[src/rtl/predecode_intr_pkg.sv]
// Shared types and constants for the predecode/interrupt front-end.
package predecode_intr_pkg;

  localparam int unsigned OPC_W  = 8;
  localparam int unsigned KIND_W = 4;

  // Bit positions in the one-hot interrupt-kind vector
  localparam int unsigned RST_I = 0;
  localparam int unsigned NMI_I = 1;
  localparam int unsigned IRQ_I = 2;
  localparam int unsigned BRK_I = 3;

  localparam logic [OPC_W-1:0] BRK_OPCODE_DEF = 8'h00;

  // Kind of sequence the FSM is currently running
  typedef enum logic [2:0] {
    SVC_NONE = 3'd0,
    SVC_RST  = 3'd1,
    SVC_NMI  = 3'd2,
    SVC_IRQ  = 3'd3,
    SVC_BRK  = 3'd4
  } svc_e;

  // Instruction-register payload presented to the FSM
  typedef struct packed {
    logic [OPC_W-1:0]  opcode;
    logic [KIND_W-1:0] kind;
    logic              forced;
  } ir_t;

  // One-hot kind vector for a service state
  function automatic logic [KIND_W-1:0] svc_onehot(svc_e s);
    logic [KIND_W-1:0] v;
    v = '0;
    case (s)
      SVC_RST: v[RST_I] = 1'b1;
      SVC_NMI: v[NMI_I] = 1'b1;
      SVC_IRQ: v[IRQ_I] = 1'b1;
      SVC_BRK: v[BRK_I] = 1'b1;
      default: v = '0;
    endcase
    return v;
  endfunction

endpackage

[src/rtl/predecode_intr_if.sv]
// Handshake/bus between the control FSM side and the predecode front-end.
interface predecode_intr_if;
  import predecode_intr_pkg::*;

  logic              RDY;
  logic              T1now;
  logic [OPC_W-1:0]  dataIn;
  logic              statusI;
  logic              nmi;
  logic              irq;
  logic              intAck;
  logic [OPC_W-1:0]  opcodeOut;
  logic [KIND_W-1:0] interruptArray;
  logic              intPending;
  logic              forcedBrk;

  modport master (
    output RDY, T1now, dataIn, statusI, nmi, irq, intAck,
    input  opcodeOut, interruptArray, intPending, forcedBrk
  );

  modport slave (
    input  RDY, T1now, dataIn, statusI, nmi, irq, intAck,
    output opcodeOut, interruptArray, intPending, forcedBrk
  );

endinterface

[src/rtl/predecode_intr_sync_edge.sv]
// Multi-flop synchroniser producing a synced level and its rising-edge pulse.
module predecode_intr_sync_edge #(
  parameter int unsigned SYNC_STAGES = 2
) (
  input  logic clk_i,
  input  logic rst_ni,
  input  logic d_i,
  output logic level_o,
  output logic rise_c_o
);

  logic [SYNC_STAGES-1:0] sync_q;
  logic                   prev_q;

  // Shift the async input through the chain and keep the previous synced value
  always_ff @(posedge clk_i or negedge rst_ni) begin
    if (!rst_ni) begin
      sync_q <= '0;
      prev_q <= 1'b0;
    end else begin
      sync_q[0] <= d_i;
      for (int unsigned i = 1; i < SYNC_STAGES; i++) begin
        sync_q[i] <= sync_q[i-1];
      end
      prev_q <= sync_q[SYNC_STAGES-1];
    end
  end

  assign level_o  = sync_q[SYNC_STAGES-1];
  assign rise_c_o = sync_q[SYNC_STAGES-1] & ~prev_q;

endmodule

[src/rtl/predecode_intr.sv]
// Predecode/interrupt front-end: latches the opcode at T1 and substitutes BRK
// with a one-hot kind vector whenever RST, NMI or an unmasked IRQ is due.
module predecode_intr
  import predecode_intr_pkg::*;
#(
  parameter int unsigned      SYNC_STAGES = 2,
  parameter logic [OPC_W-1:0] BRK_OPCODE  = BRK_OPCODE_DEF
) (
  input  logic              phi1,
  input  logic              rst,
  predecode_intr_if.slave   bus
);

  logic nmi_rise;
  logic nmi_level_unused;
  logic irq_level;
  logic irq_rise_unused;

  logic rst_pend_q, rst_pend_d;
  logic nmi_latch_q, nmi_latch_d;
  svc_e svc_q, svc_d;
  ir_t  ir_q, ir_d;

  logic load, ack, irq_pend, rst_post, nmi_post, is_intr;
  svc_e kind;

  predecode_intr_sync_edge #(.SYNC_STAGES(SYNC_STAGES)) u_nmi_sync (
    .clk_i    (phi1),
    .rst_ni   (rst),
    .d_i      (bus.nmi),
    .level_o  (nmi_level_unused),
    .rise_c_o (nmi_rise)
  );

  predecode_intr_sync_edge #(.SYNC_STAGES(SYNC_STAGES)) u_irq_sync (
    .clk_i    (phi1),
    .rst_ni   (rst),
    .d_i      (bus.irq),
    .level_o  (irq_level),
    .rise_c_o (irq_rise_unused)
  );

  // Next-state: acknowledge clears first, then the load decision sees post-clear terms
  always_comb begin
    load     = bus.RDY & bus.T1now;
    ack      = bus.RDY & bus.intAck;
    irq_pend = irq_level & ~bus.statusI;
    rst_post = rst_pend_q  & ~(ack && (svc_q == SVC_RST));
    nmi_post = nmi_latch_q & ~(ack && (svc_q == SVC_NMI));

    if (rst_post)                       kind = SVC_RST;
    else if (nmi_post)                  kind = SVC_NMI;
    else if (irq_pend)                  kind = SVC_IRQ;
    else if (bus.dataIn == BRK_OPCODE)  kind = SVC_BRK;
    else                                kind = SVC_NONE;
    is_intr = rst_post | nmi_post | irq_pend;

    rst_pend_d  = rst_post;
    nmi_latch_d = nmi_post | nmi_rise;

    svc_d = svc_q;
    ir_d  = ir_q;
    if (ack) svc_d = SVC_NONE;
    if (load) begin
      svc_d     = kind;
      ir_d.opcode = is_intr ? BRK_OPCODE : bus.dataIn;
      ir_d.kind   = svc_onehot(kind);
      ir_d.forced = is_intr;
    end
  end

  // State registers; reset looks like a pending RST already loaded into the IR
  always_ff @(posedge phi1 or negedge rst) begin
    if (!rst) begin
      rst_pend_q  <= 1'b1;
      nmi_latch_q <= 1'b0;
      svc_q       <= SVC_RST;
      ir_q        <= '{opcode: BRK_OPCODE, kind: svc_onehot(SVC_RST), forced: 1'b1};
    end else begin
      rst_pend_q  <= rst_pend_d;
      nmi_latch_q <= nmi_latch_d;
      svc_q       <= svc_d;
      ir_q        <= ir_d;
    end
  end

  assign bus.opcodeOut      = ir_q.opcode;
  assign bus.interruptArray = ir_q.kind;
  assign bus.forcedBrk      = ir_q.forced;
  assign bus.intPending     = rst_pend_q | nmi_latch_q | irq_pend;

endmodule

[src/flat_wrapper.sv]
// flat-port wrapper written by rule: the top's interface ports become plain ports
module predecode_intr_flat import predecode_intr_pkg::*;
#(
  parameter int unsigned      SYNC_STAGES = 2,
  parameter logic [OPC_W-1:0] BRK_OPCODE  = BRK_OPCODE_DEF
)
  (phi1, rst, bus_RDY, bus_T1now, bus_dataIn, bus_statusI, bus_nmi, bus_irq, bus_intAck, bus_opcodeOut, bus_interruptArray, bus_intPending, bus_forcedBrk);
  predecode_intr_if bus_i ();
  input  logic phi1;
  input  logic rst;
  input wire logic [$bits(bus_i.RDY)-1:0] bus_RDY;
  input wire logic [$bits(bus_i.T1now)-1:0] bus_T1now;
  input wire logic [$bits(bus_i.dataIn)-1:0] bus_dataIn;
  input wire logic [$bits(bus_i.statusI)-1:0] bus_statusI;
  input wire logic [$bits(bus_i.nmi)-1:0] bus_nmi;
  input wire logic [$bits(bus_i.irq)-1:0] bus_irq;
  input wire logic [$bits(bus_i.intAck)-1:0] bus_intAck;
  output wire logic [$bits(bus_i.opcodeOut)-1:0] bus_opcodeOut;
  output wire logic [$bits(bus_i.interruptArray)-1:0] bus_interruptArray;
  output wire logic [$bits(bus_i.intPending)-1:0] bus_intPending;
  output wire logic [$bits(bus_i.forcedBrk)-1:0] bus_forcedBrk;
  assign bus_i.RDY = bus_RDY;
  assign bus_i.T1now = bus_T1now;
  assign bus_i.dataIn = bus_dataIn;
  assign bus_i.statusI = bus_statusI;
  assign bus_i.nmi = bus_nmi;
  assign bus_i.irq = bus_irq;
  assign bus_i.intAck = bus_intAck;
  assign bus_opcodeOut = bus_i.opcodeOut;
  assign bus_interruptArray = bus_i.interruptArray;
  assign bus_intPending = bus_i.intPending;
  assign bus_forcedBrk = bus_i.forcedBrk;
  predecode_intr #(.SYNC_STAGES(SYNC_STAGES), .BRK_OPCODE(BRK_OPCODE)) u_core (.phi1(phi1), .rst(rst), .bus(bus_i));
endmodule
[config.mk]
export PLATFORM = ihp-sg13g2
export DESIGN_NAME = predecode_intr_flat
export DESIGN_NICKNAME = d
export VERILOG_FILES = /design/src/rtl/predecode_intr_pkg.sv /design/src/rtl/predecode_intr_if.sv /design/src/rtl/predecode_intr_sync_edge.sv /design/src/rtl/predecode_intr.sv /design/src/flat_wrapper.sv
export SDC_FILE = /design/constraint.sdc
export NUM_CORES = 1
export LEC_CHECK = 0
export ABC_AREA = 1
export BUFFER_PORTS_ARGS = -buffer_cell sg13g2_buf_4
export CAP_MARGIN = 20
export CORE_AREA = 18 18 81 84
export CTS_CLUSTER_DIAMETER = 100
export DETAILED_ROUTE_END_ITERATION = 8
export DIE_AREA = 0 0 99 102
export HOLD_SLACK_MARGIN = 0.02
export PLACE_DENSITY = 0.74
export SYNTH_ARGS = -nofsm -noshare
export SYNTH_HDL_FRONTEND = slang
export SYNTH_SLANG_ARGS = --single-unit
[constraint.sdc]
create_clock -name phi1 -period 0.8 [get_ports phi1]
set_input_delay 0 -clock phi1 [delete_from_list [all_inputs] [get_ports phi1]]
set_output_delay 0 -clock phi1 [all_outputs]
set_load 0.02 [all_outputs]
Word level (Yosys, flattened, before mapping)
Cells that the tools add are included.
- eq/ne operators: 6
- muxes and demuxes: 11
- bitwise operators: 15
- reductions and logical operators: 4
- operators with widths (operator ; count):
    2-to-1 mux 3 bit ; 6
    == test 3 x 2 -> 1 bit, second input constant ; 3
    zero test 8 bit ; 1
    2-to-1 mux 8 bit ; 1
    AND 1 bit ; 6
    == test 3 x 1 -> 1 bit, second input constant ; 2
    bitwise OR 1 bit ; 5
    2-to-1 mux 1 bit ; 4
    NOT 1 bit ; 4
    == test 3 bit, second input constant ; 1
    logical AND 1 bit ; 2
    nonzero test 2 bit ; 1
- flip-flop bits (word level): 23
- input bits: 16
- output and inout port bits: 14
- logic and storage cells: 45

Longest topological paths before layout
- depth in word-level cells: 8
- mapped depth: 7

Hierarchy
A second synthesis with hierarchy kept.
- cell total of the unflattened synthesis: 103
- area, all modules: 1832.5 um2
- modules (own cells, without submodules) (module ; instances ; cells each ; area an instance (um2) ; seq. area each (um2)):
    predecode_intr ; 1 ; 93 ; 1502.3 ; 881.8
    predecode_intr_sync_edge ; 2 ; 5 ; 165.1 ; 147.0

Worst setup path before layout
OpenSTA, ideal clock, no wires.
- path kind: reg2reg
- start: register u_core.svc_q[0]
- end: register u_core.ir_q, in the netlist u_core.bus.interruptArray[3]
- setup time: 118 ps
- data arrival time: 651 ps
- path slack: 31 ps
- stages on the path, launching flop included: 7
- cells stage by stage: dfrbpq_1 nor2_1 nand3_1 a21oi_2 buf_8 nand3_1 nand2_1
- longest elaborated chain between the ends: 8
- elaborated cells on any way between the ends: 12
- ends and longest elaborated chain (item ; line ; source):
    start: declaration ; predecode_intr.sv:21 ; svc_e svc_q, svc_d;
    start signal: assignment ; predecode_intr.sv:82 ; svc_q <= svc_d;
    == test 3 x 2 -> 1 bit ; predecode_intr.sv:49 ; nmi_post = nmi_latch_q & ~(ack && (svc_q == SVC_NMI));
    logical AND 1 bit ; predecode_intr.sv:49 ;
    NOT 1 bit ; predecode_intr.sv:49 ;
    AND 1 bit ; predecode_intr.sv:49 ;
    2-to-1 mux 3 bit ; predecode_intr.sv:52 ; else if (nmi_post) kind = SVC_NMI;
    2-to-1 mux 3 bit (*) ; predecode_intr.sv:51 ; if (rst_post) kind = SVC_RST;
    == test 3 bit (*) ; predecode_intr_pkg.sv:35 ; case (s)
    2-to-1 mux 1 bit (*) ; predecode_intr_pkg.sv:35 ;
    end signal: assignment ; predecode_intr.sv:78 ; ir_q <= '{opcode: BRK_OPCODE, kind: svc_onehot(SVC_RST), forced: 1'b1};
    end signal: assignment ; predecode_intr.sv:83 ; ir_q <= ir_d;
    end: declaration ; predecode_intr.sv:22 ; ir_t ir_q, ir_d;
Mark *: on every way between the ends. The rest lies on a longest branch, timed or not.
A chain may end at the register's enable or synchronous reset.

Worst setup path in the final report
- start: register u_core.svc_q[0]
- end: register u_core.svc_q[1]
- longest elaborated chain between the ends: 7
- elaborated cells on any way between the ends: 11
- ends and longest elaborated chain (item ; line ; source):
    == test 3 x 2 -> 1 bit ; predecode_intr.sv:49 ;
    logical AND 1 bit ; predecode_intr.sv:49 ;
    NOT 1 bit ; predecode_intr.sv:49 ;
    AND 1 bit ; predecode_intr.sv:49 ;
    2-to-1 mux 3 bit ; predecode_intr.sv:52 ;
    2-to-1 mux 3 bit (*) ; predecode_intr.sv:51 ;
    2-to-1 mux 3 bit (*) ; predecode_intr.sv:64 ; if (load) begin
Marked as above.

==> results.yml <==
power_and_ir_drop:
  ir_worst_vdd_mv: 15.2
  finalPower_mw: 2.42
  power_density_nw_per_um2: 943
  p_leak_nw: 117
critical_path:
  cp-end-kind: "flop"
  reg2regPathDepth: 6
  r2r_setup_slack_ns: -0.09
  crit_arrival_ns: 0.96
  timing.rr.end: "u_core.svc_q[1]"
  crit_type: "reg -> reg"
  required_ns: 0.86
  path_cells: "nor2_2 > nand3_1 > a21oi_2 > buf_1 > inv_4 > o21ai_1"
  crit_end: "u_core.svc_q[1]"
  cp-startpoint: "u_core.svc_q[0]"
  max_stage_delay_ns: 0.21
  reg2reg_from: "u_core.svc_q[0]"
  start_kind: "flop"
  cp_max_fo: 4
  crit_slowest_cell: "dfrbpq_2"
grt:
  busiest_layer: "Metal2"
  antenna_found_initial: 0
  grt_pass1_vias: 845
  grtUsagemetal3: 0.0728
  grt_pass1_wl_um: 5410
  grt_usage: 0.0509
  grtUsagemetal2: 0.137
  grt.metal4_usage: 0
  grt_max_degree: 9
  overflow: 0
die:
  dieArea_um2: 10100
  die_w_um: 99
  io_pins: 30
  core_area_um2: 4010
  nWellTaps: 0
  die_h_um: 102
  rows: 17
  start_util: 0.436
sta:
  maxSlewHeadroom: 0.908
  timing.fmax_mhz: 1120
  holdWs_ns: 0.0511
  tightest_slew_ns: 0.231
  fin_skew_ns: 0.00486
  rsz0062_at_grt: "true"
  worst_slack_ns: -0.0948
  period_share: 1.12
  slew_viol_final: 0
  hold_viol: 0
  drv_fanout: 0
  setup_viol: 15
  min_period_ns: 0.895
  setup_tns_ns: -0.948
cells_and_area:
  final_nets: 176
  n_antenna_cell: 0
  utilization: 0.640
  drive_gt1_frac: 0.340
  finalNonFillerCells: 159
  syn2layout_area_growth_pct: 46.7
  fin_area_um2: 2570
placed_design:
  gp_congestion: 0.503
  io_buffers: 29
  dp_slack_ns: -0.0430
  placed_cell_area_um2: 2250
  place_inst: 141
  hpwl_um: 2680
yosys:
  yosysMostFrequentCell: "nand2_1"
  ys_seq_area_frac: 0.644
  syn-num-nets: 115
  synth_cell_types: 16
  synth_top_area_cell: "dfrbpq_1"
  synth_top_area_share: 0.644
  ys_ff_latch: 23
  yosys-top-cells-count: "33 x nand2_1, 23 x dfrbpq_1, 10 x nand3_1"
  yosys_warnings: 1
  netlist_top_cells_area: "dfrbpq_1 64%, nand2_1 14%, nand3_1 5.2%, o21ai_1 3.1%, nor2_1 2.9%"
  syn_area_um2: 1750
  avgSynthCellArea_um2: 17.7
  synth_cells: 99
  synth_ff_type: "dfrbpq_1"
cts:
  cts_buffer_depth: 2
  cts_tree: "done"
  clock-root-buffer: "buf_2"
  numCtsBuffers: 5
  cts.htree.levels: 2
  cts.sinks: 23
  clk_pin_slew_ns: 0.07
  clk_latency_ns: 0.19
detailed_routing:
  wl_um: 3400
  wl_metal4_um: 51
  metal3WireLength_um: 1240
  wire_per_inst_um: 21.4
  wirelength_metal2_um: 2110
  vias: 838
  drtAntennaViolNets: 0
  drtPass1Iterations: 4
  drt-initial-drc-count: 62
  route.detailed.drc: 0
  vias_per_cell: 5.27
run_status:
  failed_checks: "setup timing"
  status: "finished, violations left"
hold_path:
  hp-class: "in -> reg"
run:
  drv_cap: 0
-- worst min-delay path by stage --
stage,from,end,slack [ns],cells past startpoint
final,bus_statusI,u_core.bus.interruptArray[2],0.05,4
after global routing,bus_statusI,u_core.bus.interruptArray[2],0.04,4
after CTS,bus_statusI,u_core.bus.interruptArray[2],0.08,4
after detailed placement,bus_irq,u_core.u_irq_sync.sync_q[0],0.09,1
after global placement,bus_nmi,u_core.u_nmi_sync.sync_q[0],0.09,1
after floorplan,bus_irq,u_core.u_irq_sync.sync_q[0],0.03,0
-- critical path, delay by kind of cell (launching register included) --
family	cells	cell delay, ns
buf+inv	2	0.17
flops	1	0.21
compound gates	2	0.23
simple gates	2	0.16
-- sequential cells by signal, summed over array words and instances, names as in the netlist --
| signal | count |
|---|---|
| u_core.bus.forcedBrk | 1 |
| u_core.svc_q | 3 |
| u_core.u_nmi_sync.prev_q | 1 |
| u_core.bus.interruptArray | 4 |
| u_core.nmi_latch_q | 1 |
| u_core.u_irq_sync.sync_q | 2 |
| u_core.u_nmi_sync.sync_q | 2 |
| u_core.bus.opcodeOut | 8 |
| u_core.rst_pend_q | 1 |
-- layout by cell type (no fill, tap or decap), drive strengths merged --
cell type and instances:
buf 51, nand2 34, dfrbpq 23, dlygate4sd3 11, nand3 10, inv 10
nor2 7, o21ai 6, a21oi 3, nor2b 2, nor3 1, nand3b 1
-- where the power goes --
| part | switching [mW] | internal [mW] |
|---|---|---|
| sequential | 0.0327 | 1.64 |
| clock | 0.222 | 0.129 |
| combinational | 0.179 | 0.217 |
| total | 0.434 | 1.99 |
-- timing repair --
item                                    in CTS  in global routing
hold buffers                                11                  0
endpoints found under the setup margin      13                 18
hold endpoints to repair                    13                  0
pin swaps                                    3                  7
gates resized for setup                      3                 12
setup buffers                                0                  1
-- cells by family after synthesis --
kind of cell           share of synthesized area
flip-flops                                 0.644
AND/OR/NAND/NOR                            0.247
buffers and inverters                     0.0560
AO/OA/AOI/OAI                             0.0529
-- cell type report --
class	count	area, µm²
flip-flops and latches	23	1130
fillers	174	1440
multi-input cells	64	550
clock buffers	5	45.4
repair buffers	57	777
clock inverters	1	5.44
inverters	9	58.1
-- metal layers --
metal	vias up	share of wire
Metal5	-	0
Metal4	0	0.015
Metal3	10	0.36
Metal2	376	0.62
Metal1	452	-
(Power assumes the default switching activity.)
